### src/rtl/clock_pkg.sv
// Purpose: shared BCD helpers and field limits for the clock core and the time setter.
// Latency: pure functions and constants only; no state.
// Backpressure: none.
package clock_pkg;

  localparam logic [7:0] BCD_MAX_SEC = 8'h59;
  localparam logic [7:0] BCD_MAX_MIN = 8'h59;
  localparam logic [7:0] BCD_MAX_HR  = 8'h23;

  // One-step BCD increment that wraps to 00 once the field limit is reached.
  // Anything at or above the limit also wraps, so a corrupted value self-heals.
  function automatic logic [7:0] bcd_inc(input logic [7:0] val, input logic [7:0] max);
    logic [7:0] res;
    if (val >= max) begin
      res = 8'h00;
    end else if (val[3:0] >= 4'd9) begin
      res = {val[7:4] + 4'd1, 4'h0};
    end else begin
      res = {val[7:4], val[3:0] + 4'd1};
    end
    return res;
  endfunction

  // True when both nibbles are decimal digits and the value is within the field limit.
  function automatic logic bcd_valid(input logic [7:0] val, input logic [7:0] max);
    return (val[7:4] <= 4'd9) && (val[3:0] <= 4'd9) && (val <= max);
  endfunction

endpackage

### src/rtl/bcd_wrap_counter.sv
// Purpose: one BCD time field (ss, mm or hh) that wraps at MAX and reports a carry.
// Latency: value updates on the clock edge after inc/load; carry is combinational from inc.
// Backpressure: none; load always wins over inc.
module bcd_wrap_counter
  import clock_pkg::*;
#(
  parameter logic [7:0] MAX     = 8'h59,
  parameter logic [7:0] RST_VAL = 8'h00
) (
  input  logic       clk,
  input  logic       rst_n,
  input  logic       inc_i,
  input  logic       load_i,
  input  logic [7:0] load_val_i,
  output logic [7:0] val_o,
  output logic       carry_o
);

  logic [7:0] val_q;
  logic [7:0] val_d;

  // Next value: a load replaces the field outright, otherwise step on inc.
  always_comb begin
    val_d = val_q;
    if (load_i) begin
      val_d = load_val_i;
    end else if (inc_i) begin
      val_d = bcd_inc(val_q, MAX);
    end
  end

  // Field register.
  always_ff @(posedge clk or negedge rst_n) begin
    if (!rst_n) begin
      val_q <= RST_VAL;
    end else begin
      val_q <= val_d;
    end
  end

  assign val_o   = val_q;
  assign carry_o = inc_i && (val_q == MAX);

endmodule

### src/rtl/bcd_time_counter.sv
// Purpose: 1 Hz prescaler plus BCD HH:MM:SS timekeeping with freeze/load from the setter.
// Latency: time, sec_tick and day_wrap change one cycle after the prescaler tick or load.
// Backpressure: none; ticks during set_en are dropped, set_load always takes priority.
module bcd_time_counter
  import clock_pkg::*;
#(
  parameter int         CLK_HZ = 50_000_000,
  parameter logic [7:0] RST_HH = 8'h12,
  parameter logic [7:0] RST_MM = 8'h00,
  parameter logic [7:0] RST_SS = 8'h00
) (
  input  logic       clk,
  input  logic       rst_n,
  input  logic       set_en,
  input  logic       set_load,
  input  logic [7:0] set_hh,
  input  logic [7:0] set_mm,
  input  logic [7:0] set_ss,
  output logic [7:0] cur_hh,
  output logic [7:0] cur_mm,
  output logic [7:0] cur_ss,
  output logic       sec_tick,
  output logic       day_wrap,
  output logic       blink_phase
);

  localparam int              PW         = $clog2(CLK_HZ);
  localparam logic [PW-1:0]   PRESC_LAST = PW'(CLK_HZ - 1);
  localparam logic [PW-1:0]   PRESC_HALF = PW'(CLK_HZ / 2);

  logic [PW-1:0] presc_q;
  logic [PW-1:0] presc_d;
  logic          sec_tick_q;
  logic          day_wrap_q;
  logic          day_wrap_d;

  logic          tick;
  logic          advance;
  logic          ss_carry;
  logic          mm_carry;
  logic          hh_carry;
  logic [7:0]    load_hh;
  logic [7:0]    load_mm;
  logic [7:0]    load_ss;

  assign tick    = (presc_q == PRESC_LAST);
  // Load owns the cycle it happens in, so a coincident tick must not also advance.
  assign advance = tick && !set_en && !set_load;

  // Out-of-range or non-decimal fields from the setter collapse to 00.
  assign load_hh = bcd_valid(set_hh, BCD_MAX_HR)  ? set_hh : 8'h00;
  assign load_mm = bcd_valid(set_mm, BCD_MAX_MIN) ? set_mm : 8'h00;
  assign load_ss = bcd_valid(set_ss, BCD_MAX_SEC) ? set_ss : 8'h00;

  // Prescaler next state: restart on load so the first second after a set is full length.
  always_comb begin
    presc_d = presc_q + PW'(1);
    if (set_load || tick) begin
      presc_d = '0;
    end
  end

  // Day wrap is just the hour field's carry out of 23.
  always_comb begin
    day_wrap_d = hh_carry;
  end

  // Prescaler and pulse registers.
  always_ff @(posedge clk or negedge rst_n) begin
    if (!rst_n) begin
      presc_q    <= '0;
      sec_tick_q <= 1'b0;
      day_wrap_q <= 1'b0;
    end else begin
      presc_q    <= presc_d;
      sec_tick_q <= tick;
      day_wrap_q <= day_wrap_d;
    end
  end

  bcd_wrap_counter #(.MAX(BCD_MAX_SEC), .RST_VAL(RST_SS)) u_ss (
    .clk        (clk),
    .rst_n      (rst_n),
    .inc_i      (advance),
    .load_i     (set_load),
    .load_val_i (load_ss),
    .val_o      (cur_ss),
    .carry_o    (ss_carry)
  );

  bcd_wrap_counter #(.MAX(BCD_MAX_MIN), .RST_VAL(RST_MM)) u_mm (
    .clk        (clk),
    .rst_n      (rst_n),
    .inc_i      (ss_carry),
    .load_i     (set_load),
    .load_val_i (load_mm),
    .val_o      (cur_mm),
    .carry_o    (mm_carry)
  );

  bcd_wrap_counter #(.MAX(BCD_MAX_HR), .RST_VAL(RST_HH)) u_hh (
    .clk        (clk),
    .rst_n      (rst_n),
    .inc_i      (mm_carry),
    .load_i     (set_load),
    .load_val_i (load_hh),
    .val_o      (cur_hh),
    .carry_o    (hh_carry)
  );

  assign sec_tick    = sec_tick_q;
  assign day_wrap    = day_wrap_q;
  assign blink_phase = (presc_q < PRESC_HALF);

endmodule

### config.mk
export PLATFORM = asap7
export DESIGN_NAME = bcd_time_counter
export DESIGN_NICKNAME = d
export VERILOG_FILES = /design/src/rtl/clock_pkg.sv /design/src/rtl/bcd_wrap_counter.sv /design/src/rtl/bcd_time_counter.sv
export SDC_FILE = /design/constraint.sdc
export NUM_CORES = 1
export LEC_CHECK = 0
export ABC_CLOCK_PERIOD_IN_PS = 440
export BUFFER_PORTS_ARGS = -buffer_cell BUFx2_ASAP7_75t_R
export CAP_MARGIN = 20
export CORE_ASPECT_RATIO = 1.25
export CORE_MARGIN = 1
export CORE_UTILIZATION = 36
export CORNER = TC
export CTS_BUF_LIST = BUFx4_ASAP7_75t_R BUFx8_ASAP7_75t_R BUFx16f_ASAP7_75t_R
export CTS_CLUSTER_DIAMETER = 20
export DETAILED_ROUTE_END_ITERATION = 10
export GPL_TIMING_DRIVEN = 0
export PLACE_DENSITY = 0.53
export SYNTH_ARGS = -nofsm -noshare
export SYNTH_HDL_FRONTEND = slang
export SYNTH_SLANG_ARGS = --single-unit
### constraint.sdc
# times in ps, capacitances in fF
create_clock -name clk -period 440 [get_ports clk]
set_input_delay 44 -clock clk [delete_from_list [all_inputs] [get_ports clk]]
set_output_delay 44 -clock clk [all_outputs]
set_load 2 [all_outputs]
==> results of run 1 <==
==> layout by cell type (no fill, tap or decap), types with 12 or more instances in the layout <==
| cell | Yosys | layout |
|---|---|---|
| BUFx2 | 11 | 61 |
| NAND2x1 | 22 | 22 |
| DFFASRHQNx1 | 48 | 48 |
| OR3x1 | 15 | 15 |
| OR5x1 | 12 | 12 |
| OA21x2 | 21 | 21 |
| OR2x2 | 13 | 13 |
| INVx1 | 38 | 38 |
| TIEHIx1 | 1 | 48 |
| AO21x1 | 19 | 19 |
| AND3x1 | 25 | 25 |
| OR4x1 | 12 | 12 |
==> layout make-up <==
class / count / area, sq um / share of cell area [%]
tie cells: 52 / 2.27 / 4.37
clock inverters: 1 / 0.0875 / 0.168
multi-input cells: 209 / 21.8 / 41.9
flip-flops and latches: 48 / 18.2 / 35.0
inverters: 38 / 1.66 / 3.19
clock buffers: 7 / 0.787 / 1.51
plain buffers: 13 / 1.04 / 1.99
well taps: 88 / 2.57 / 4.93
repair buffers: 50 / 3.65 / 7.00
==> metal layers <==
layer	vias up	global-route usage, %
M7	-	0
M6	0	0
M5	0	1.98
M4	29	2.15
M3	143	14.5
M2	1932	14.9
M1	1277	-
==> logic make-up (layout without fill, tap and decap cells) <==
logic type	Yosys count	after routing	synth area share, %
xor gates and xnor gates	9	9	3.38
DFF	48	48	42.6
AOI/OAI and AO/OA	81	81	21.5
other	2	52	0.205
buffers and inverters	51	109	6.31
and+or+nand+nor	119	119	26.0
==> worst max-delay path by stage <==
stage / cells after the start / end / start
3_5_place_dp: 8 / presc_q[25]$_DFF_PN0_ / presc_q[0]$_DFF_PN0_
6_report: 8 / presc_q[25]$_DFF_PN0_ / presc_q[0]$_DFF_PN0_
2_1_floorplan: 8 / presc_q[25]$_DFF_PN0_ / presc_q[0]$_DFF_PN0_
5_1_grt: 8 / presc_q[25]$_DFF_PN0_ / presc_q[0]$_DFF_PN0_
4_1_cts: 8 / presc_q[25]$_DFF_PN0_ / presc_q[0]$_DFF_PN0_
3_3_place_gp: 8 / presc_q[25]$_DFF_PN0_ / presc_q[0]$_DFF_PN0_
==> through the flow <==
step | util (%) | power [mW]
floorplan | - | 0.193
global route | 45.1 | 0.310
global placement | 44.3 | 0.223
detailed placement | 44.3 | 0.223
CTS | 45.1 | 0.300
finish | 45.1 | 0.297
==> cells in the mapped netlist (all sizes together) (12+ instances only) <==
cell type,instances,area share [%]
AND3,25,5.1
AO21,19,3.9
BUF,13,2.4
DFFASRHQN,48,43
INV,38,3.9
NAND2,22,4.5
OA21,21,5.0
OR2,13,2.7
OR3,15,3.1
OR4,12,2.9
OR5,12,3.3
==> worst register-to-register path, stage by stage, from the launching register on <==
cell	delay (ps)
DFFASRHQNx1	80
OR5x1	53
BUFx3	26
OR3x1	44
OR4x1	46
BUFx6f	24
OR5x1	54
XOR2x2	38
AND2x4	18
==> power by group through the flow <==
stage                     Sequential [mW]  Clock, mW  Combinational, mW
after floorplan                     0.117          0             0.0754
after global placement              0.120          0              0.103
after detailed placement            0.120          0              0.103
after CTS                           0.117     0.0789              0.104
after global routing                0.119     0.0824              0.109
final                               0.117     0.0761              0.104
==> registers in the layout (all words and copies together), names as in the netlist <==
| signal | flops |
|---|---|
| presc_q | 26 |
| sec_tick | 1 |
| u_mm.val_o | 7 |
| day_wrap | 1 |
| u_hh.val_o | 6 |
| u_ss.val_o | 7 |
==> results.yml, run 1 <==
outcome:
  run_status: "finished, final reports clean"
detailed_routing:
  detailroute.wirelength.m4_microns: 78
  drtAntennaViolNets: 0
  detailroute.via_count: 3381
  drtIter0Drc: 117
  remaining_drc_errors: 0
  routed-wl-m3_microns: 478
  drt_pre_antenna_iters: 3
  routed_via_density: 6.68
  top_layer_used: "M5"
  wire_length_per_cell_after_detailed_routing_microns: 1.84
  detail_route.wirelength_microns: 932
  wl_m2_microns: 346
power:
  p_clk_share_pct: 25.6
  vdd_ir_drop_max_uv: 1880
  power.share.combinational_pct: 34.9
  power.density_cell_area_mw_per_mm2: 5710
  switching_share_pct: 38.2
  p_int_uw: 184
  leakage_power_nw: 35.0
  seq_power_share_pct: 39.5
  switching_power_uw: 113
cts:
  htree_num_levels: 2
  cts.sinks: 48
  cts-hold-fix-buffers: 0
  post_cts.repair.setup_buffers: 0
  tritoncts: "built"
  cts.clk_slew.worst_paths_ps: 28
  cts-root-to-sink-buffers: 2
  ctsResizeCount: 0
  insertion_delay_ps: 58
  numCtsBuffers: 5
  ctsRootBufferMaster: "BUFx4"
worst_setup_path:
  cpMostUsedCell: "OR5x1"
  worst-r2r-cell-count: 8
  crit-reg2reg-launch: "presc_q[0]$_DFF_PN0_"
  critPathKind: "register to register"
  slowest_stage: "DFFASRHQNx1"
  critical_path.reg2reg.endpoint: "presc_q[25]$_DFF_PN0_"
  crit_family: "simple AND/OR/NAND/NOR gates"
  worst-r2r-setup-slack_ps: 41
  crit_end_category: "register"
  worst_path_largest_cell_delay_ps: 80
  start_kind: "register"
  critical_path.n_buffers_inverters: 2
  timing.critical_path.required_ps: 483
  crit_chain: "OR5x1, BUFx3, OR3x1, OR4x1, BUFx6f, OR5x1, XOR2x2, AND2x4"
  crit_path_max_fanout: 10
  worst-endpoint-arrival_ps: 441
synthesis:
  seq_area_frac_synth_pct: 42.6
  postSynthRegisterBits: 48
  synthesis.area_sq_um: 42.8
  syn_area_per_cell_sq_um: 0.138
  post_synth_cell_types: 32
  post_synth_inst_count: 310
  fraction_of_synthesis_flops_using_an_asynchronous_set_or_reset_pin_pct: 100
  synth-warning-count: 1
  ys.flop_type: "DFFASRHQNx1"
min_path:
  hp-start: "set_hh[0]"
  holdCritPathClass: "input port to register"
  hold_path_end: "u_hh.val_o[0]$_DFFE_PN0P_"
  worstHoldPathCells: 3
global_route:
  grt_first_pass_wirelength_microns: 1500
  total_global_routing_overflow: 0
  first_global_vias: 3133
  total_routing_usage_reported_by_global_routing_pct: 6.91
  grt_max_degree: 49
sta:
  grt_setup_unrepaired: "no"
  worstMarginPinSlew_ps: 227
  fin_setup_tns_ps: 0
  final.min_clock_period_ps: 399
  fmaxAchievable_ghz: 2.51
  finalClockSkew_ps: 3.51
  post-route-period-util_pct: 90.6
  max-slew-margin-rel_pct: 29.2
  slew_violations: 0
  timing.hold.ws_ps: 21.8
  finalWorstSetupSlack_ps: 41.5
  final_hold_violation_count: 0
  final-setup-viol-count: 0
cells_and_area:
  count_of_inserted_antenna_diode_cells: 0
  finish.instance_area_sq_um: 52.0
  final.fill_count: 645
  syn_to_final_growth_pct: 21.7
  layout-drive-gt1-share_pct: 30.4
  final_cell_count_no_fill: 506
  final_net_count: 445
job:
  cap_viol_max_count: 0
floorplan:
  floorplan.rows: 44
  area_of_the_core_sq_um: 115
  die_area_sq_um: 167
  die_y_microns: 14.2
  pin_count: 55
  floorplan.initialDensity_pct: 37.0
  die_width_microns: 11.7
placement:
  globalplace.congestion: 0.564
  placed_cells: 498
  placement.cell_area_sq_um: 51.2
  placement.setup.worst_slack_ps: 51.1
  numPortBuffers: 50
  place.detailed.hpwl_microns: 704
(Power assumes the default switching activity.)
==> run 2: changes to the inputs <==
PLACE_DENSITY = 0.56   (was 0.53)
==> results.yml, run 2 (synthesis results as in run 1) <==
worst_setup_path:
  critical_path.startpoint: "presc_q[0]$_DFF_PN0_"
  cpMostUsedCell: "OR5x1"
  crit_chain: "OR5x1, BUFx3, OR3x1, OR4x1, BUFx6f, OR5x1, XOR2x2, AND2x4"
  slowest_stage: "DFFASRHQNx1"
  worst-r2r-cell-count: 8
  critical_path_cell_count: 8
  worst-endpoint-arrival_ps: 441
  critical_path.n_buffers_inverters: 2
  critPathKind: "register to register"
  crit_end_category: "register"
  crit_family: "simple AND/OR/NAND/NOR gates"
  crit-reg2reg-launch: "presc_q[0]$_DFF_PN0_"
  worst_path_largest_cell_delay_ps: 80
  start_kind: "register"
  crit_path_max_fanout: 10
  timing.critical_path.required_ps: 484
power:
  power.density_cell_area_mw_per_mm2: 5560
  leakage_power_nw: 34.7
  p_total_uw: 288
  vdd_ir_drop_max_uv: 1800
sta:
  final-setup-viol-count: 0
  grt_setup_unrepaired: "no"
  slew_violations: 0
  final_hold_violation_count: 0
  timing.hold.ws_ps: 20.1
  finalWorstSetupSlack_ps: 42.5
  final.min_clock_period_ps: 397
  post-route-period-util_pct: 90.3
  worstMarginPinSlew_ps: 222
  fmaxAchievable_ghz: 2.52
  max-slew-margin-rel_pct: 30.8
  finalClockSkew_ps: 4.89
  fin_setup_tns_ps: 0
cells_and_area:
  largest_reg_flops: 26
  count_of_inserted_antenna_diode_cells: 0
  finalCoreUtilization_pct: 44.9
  finish.instance_area_sq_um: 51.9
  final_net_count: 445
  mostFrequentLayoutCells: "61 x BUFx2, 48 x DFFASRHQNx1, 48 x TIEHIx1"
  registers.top_by_ff_count: "presc_q"
  final_cell_count_no_fill: 506
  syn_to_final_growth_pct: 21.3
  layout.cells.most_common: "BUFx2"
  layout-drive-gt1-share_pct: 30.4
cts:
  htree_num_levels: 2
  cts.clk_slew.worst_paths_ps: 30
  ctsRootBufferMaster: "BUFx4"
  cts.sinks: 48
  insertion_delay_ps: 60
  cts-root-to-sink-buffers: 2
  post_cts.repair.setup_buffers: 0
  tritoncts: "built"
  numCtsBuffers: 5
  ctsResizeCount: 0
  cts-hold-fix-buffers: 0
floorplan:
  floorplan.rows: 44
  die_y_microns: 14.2
  die_width_microns: 11.7
  area_of_the_core_sq_um: 115
  die_area_sq_um: 167
  pin_count: 55
  floorplan.initialDensity_pct: 37.0
outcome:
  run_status: "finished, final reports clean"
placement:
  numPortBuffers: 50
  place.detailed.hpwl_microns: 693
  placed_cells: 498
  placement.cell_area_sq_um: 51.2
  globalplace.congestion: 0.558
  placement.setup.worst_slack_ps: 49.7
detailed_routing:
  drt_pre_antenna_iters: 3
  detail_route.wirelength_microns: 915
  routed_via_density: 6.59
  remaining_drc_errors: 0
  drtAntennaViolNets: 0
  wire_length_per_cell_after_detailed_routing_microns: 1.81
  drtIter0Drc: 79
  detailroute.via_count: 3337
global_route:
  grt_max_degree: 49
  total_global_routing_overflow: 0
  first_global_vias: 3127
  total_routing_usage_reported_by_global_routing_pct: 6.80
  grt_first_pass_wirelength_microns: 1460
min_path:
  holdCritPathClass: "input port to register"
  worstHoldPathCells: 3
  hp-start: "set_mm[0]"
job:
  cap_viol_max_count: 0
==> run 2: cell count changes in the layout (fill, tap and decap cells not counted) <==
| cell | previous run | this run |
|---|---|---|
| BUFx4 | 6 | 5 |
| BUFx8 | 1 | 0 |
| INVx2 | 0 | 1 |
| INVx3 | 0 | 1 |
==> run 2: worst min-delay path, cell delays in order <==
cell     delay [ps]
BUFx2            15
AO221x1          25
OA21x2           16
==> run 2: path summary, 6_finish.rpt <==
check	end	slack, ps
worst min register to register	presc_q[17]$_DFF_PN0_	67
min in group asynchronous	u_hh.val_o[2]$_DFFE_PN0P_	23
worst min-delay path	u_mm.val_o[0]$_DFFE_PN0P_	20
max in group asynchronous	u_hh.val_o[4]$_DFFE_PN1P_	330
worst max register to register	presc_q[25]$_DFF_PN0_	43
worst max-delay path	presc_q[25]$_DFF_PN0_	43
==> run 2: power breakdown <==
group	internal [mW]	switching (mW)	leakage [nW]	total, mW
logic	0.0502	0.0536	26.7	0.104
registers	0.100	0.0172	7.19	0.117
clock network	0.0234	0.0442	0.827	0.0676
==> run 2: layer usage <==
metal / up-vias / track usage, % / wire length, microns
M7: - / 0 / 0
M6: 0 / 0 / 0
M5: 0 / 2.18 / 32
M4: 34 / 1.72 / 67
M3: 159 / 14.4 / 475
M2: 1867 / 14.8 / 340
M1: 1277 / - / -
==> run 2: layout make-up <==
type | count | area, sq um
Clock buffer | 5 | 0.510
Buffer | 13 | 1.04
Tap cell | 88 | 2.57
Inverter | 38 | 1.66
Fill cell | 644 | 63.6
Clock inverter | 3 | 0.219
Multi-Input combinational cell | 209 | 21.8
Tie cell | 52 | 2.27
Timing Repair Buffer | 50 | 3.65
Sequential cell | 48 | 18.2
==> run 3: changes to the inputs <==
BUFFER_PORTS_ARGS = unset   (was -buffer_cell BUFx2_ASAP7_75t_R)
DONT_BUFFER_PORTS = 1   (was unset)
GPL_TIMING_DRIVEN = 1   (was 0)
PLACE_DENSITY = 0.52   (was 0.56)
==> results.yml, run 3 (synthesis results as in run 1) <==
outcome:
  run_status: "finished, final reports clean"
cells_and_area:
  final.fill_count: 602
  count_of_inserted_antenna_diode_cells: 0
  final_net_count: 386
  layout-drive-gt1-share_pct: 18.9
  mostFrequentLayoutCells: "48 x DFFASRHQNx1, 48 x TIEHIx1, 38 x INVx1"
  multiInputGateArea_sq_um: 21.8
  largest_reg_flops: 26
  ff_latch_area_sq_um: 18.2
  syn_to_final_growth_pct: 11.4
  registers.top_by_ff_count: "presc_q"
detailed_routing:
  drtAntennaViolNets: 0
  drt_pre_antenna_iters: 4
  drtIter0Drc: 58
  detailroute.wirelength.m4_microns: 106
  remaining_drc_errors: 0
  detailroute.via_count: 3116
  routed_via_density: 6.97
  routed-wl-m3_microns: 446
  wire_length_per_cell_after_detailed_routing_microns: 2.05
  wl_m2_microns: 323
  detail_route.wirelength_microns: 918
placement:
  place.detailed.hpwl_microns: 690
  numPortBuffers: 0
  globalplace.congestion: 0.515
floorplan:
  die_y_microns: 14.2
  pin_count: 55
  die_area_sq_um: 167
  floorplan.initialDensity_pct: 37.0
  floorplan.rows: 44
  die_width_microns: 11.7
  area_of_the_core_sq_um: 115
cts:
  htree_num_levels: 2
  post_cts.repair.setup_buffers: 0
  cts-root-to-sink-buffers: 2
  ctsResizeCount: 0
  cts.clk_slew.worst_paths_ps: 27
  cts-hold-fix-buffers: 1
  insertion_delay_ps: 58
  ctsRootBufferMaster: "BUFx4"
  cts.sinks: 48
  tritoncts: "built"
  numCtsBuffers: 5
sta:
  grt_setup_unrepaired: "no"
  final-setup-viol-count: 0
  final.min_clock_period_ps: 393
  finalClockSkew_ps: 3.53
  fmaxAchievable_ghz: 2.54
  slew_violations: 0
  post-route-period-util_pct: 89.3
  fin_setup_tns_ps: 0
  worstMarginPinSlew_ps: 219
  max-slew-margin-rel_pct: 31.6
  final_hold_violation_count: 0
global_route:
  grt_max_degree: 49
  grt_first_pass_wirelength_microns: 1440
  total_routing_usage_reported_by_global_routing_pct: 6.79
  total_global_routing_overflow: 0
  first_global_vias: 2879
power:
  vdd_ir_drop_max_uv: 1850
  leakage_power_nw: 29.5
  power.density_cell_area_mw_per_mm2: 5730
  p_total_uw: 273
worst_setup_path:
  timing.critical_path.required_ps: 482
  crit_path_max_fanout: 10
  worst-endpoint-arrival_ps: 435
  critPathKind: "register to register"
  start_kind: "register"
  worst-r2r-setup-slack_ps: 47
  crit_end_category: "register"
min_path:
  holdCritPathClass: "input port to register"
job:
  cap_viol_max_count: 0
run 3: final timing paths:
| path | startpoint | to | cells past startpoint |
|---|---|---|---|
| hold / removal | set_hh[1] | u_hh.val_o[1]$_DFFE_PN1P_ | 2 |
| setup reg to reg | presc_q[0]$_DFF_PN0_ | presc_q[25]$_DFF_PN0_ | 6 |
| setup / recovery | presc_q[0]$_DFF_PN0_ | presc_q[25]$_DFF_PN0_ | 6 |
| hold reg to reg | presc_q[17]$_DFF_PN0_ | presc_q[17]$_DFF_PN0_ | 1 |
| max in group asynchronous | rst_n | u_hh.val_o[4]$_DFFE_PN1P_ | 1 |
| min in group asynchronous | rst_n | u_hh.val_o[0]$_DFFE_PN0P_ | 1 |
run 3: metrics by stage:
| stage | utilization, % | setup slack, ps | hold slack, ps | area (sq um) | std cells |
|---|---|---|---|---|---|
| after floorplan | - | 65.4 | 17.3 | 45.0 | 360 |
| after global placement | 40.5 | 60.9 | 23.7 | 46.7 | 438 |
| after detailed placement | 40.5 | 56.4 | 24.0 | 46.7 | 438 |
| after CTS | 41.2 | 49.0 | 2.09 | 47.6 | 447 |
| after global routing | 41.2 | 41.1 | 0.440 | 47.6 | 447 |
| final | 41.2 | 47.1 | 3.88 | 47.6 | 447 |
run 3: area by class of cell:
cell class | instances | area share, %
Clock inverter | 2 | 0.245
Clock buffer | 6 | 1.44
Tap cell | 88 | 5.39
Sequential cell | 48 | 38.2
Timing Repair Buffer | 4 | 0.704
Inverter | 38 | 3.49
Tie cell | 52 | 4.78
Multi-Input combinational cell | 209 | 45.7
run 3: per-layer routing:
layer	track usage [%]	up-vias	share of wire, %
M1	-	1159	-
M4	3.34	43	12
M5	2.23	0	4.5
M2	14.0	1740	35
M7	0	-	0
M6	0	0	0
M3	13.7	174	49
run 3: worst max-delay path, stage by stage, from the launching register on:
cell	delay, ps
DFFASRHQNx1	80
OR5x1	63
OR3x1	44
OR4x1	71
OR5x1	61
XOR2x2	38
AND2x4	18
run 3: power by group:
part	leakage [nW]	total [mW]	switching (mW)	internal, mW
Combinational	21.4	0.0842	0.0473	0.0369
Sequential	7.19	0.118	0.0181	0.100
Clock	0.938	0.0707	0.0412	0.0294
Total	29.5	0.273	0.107	0.166
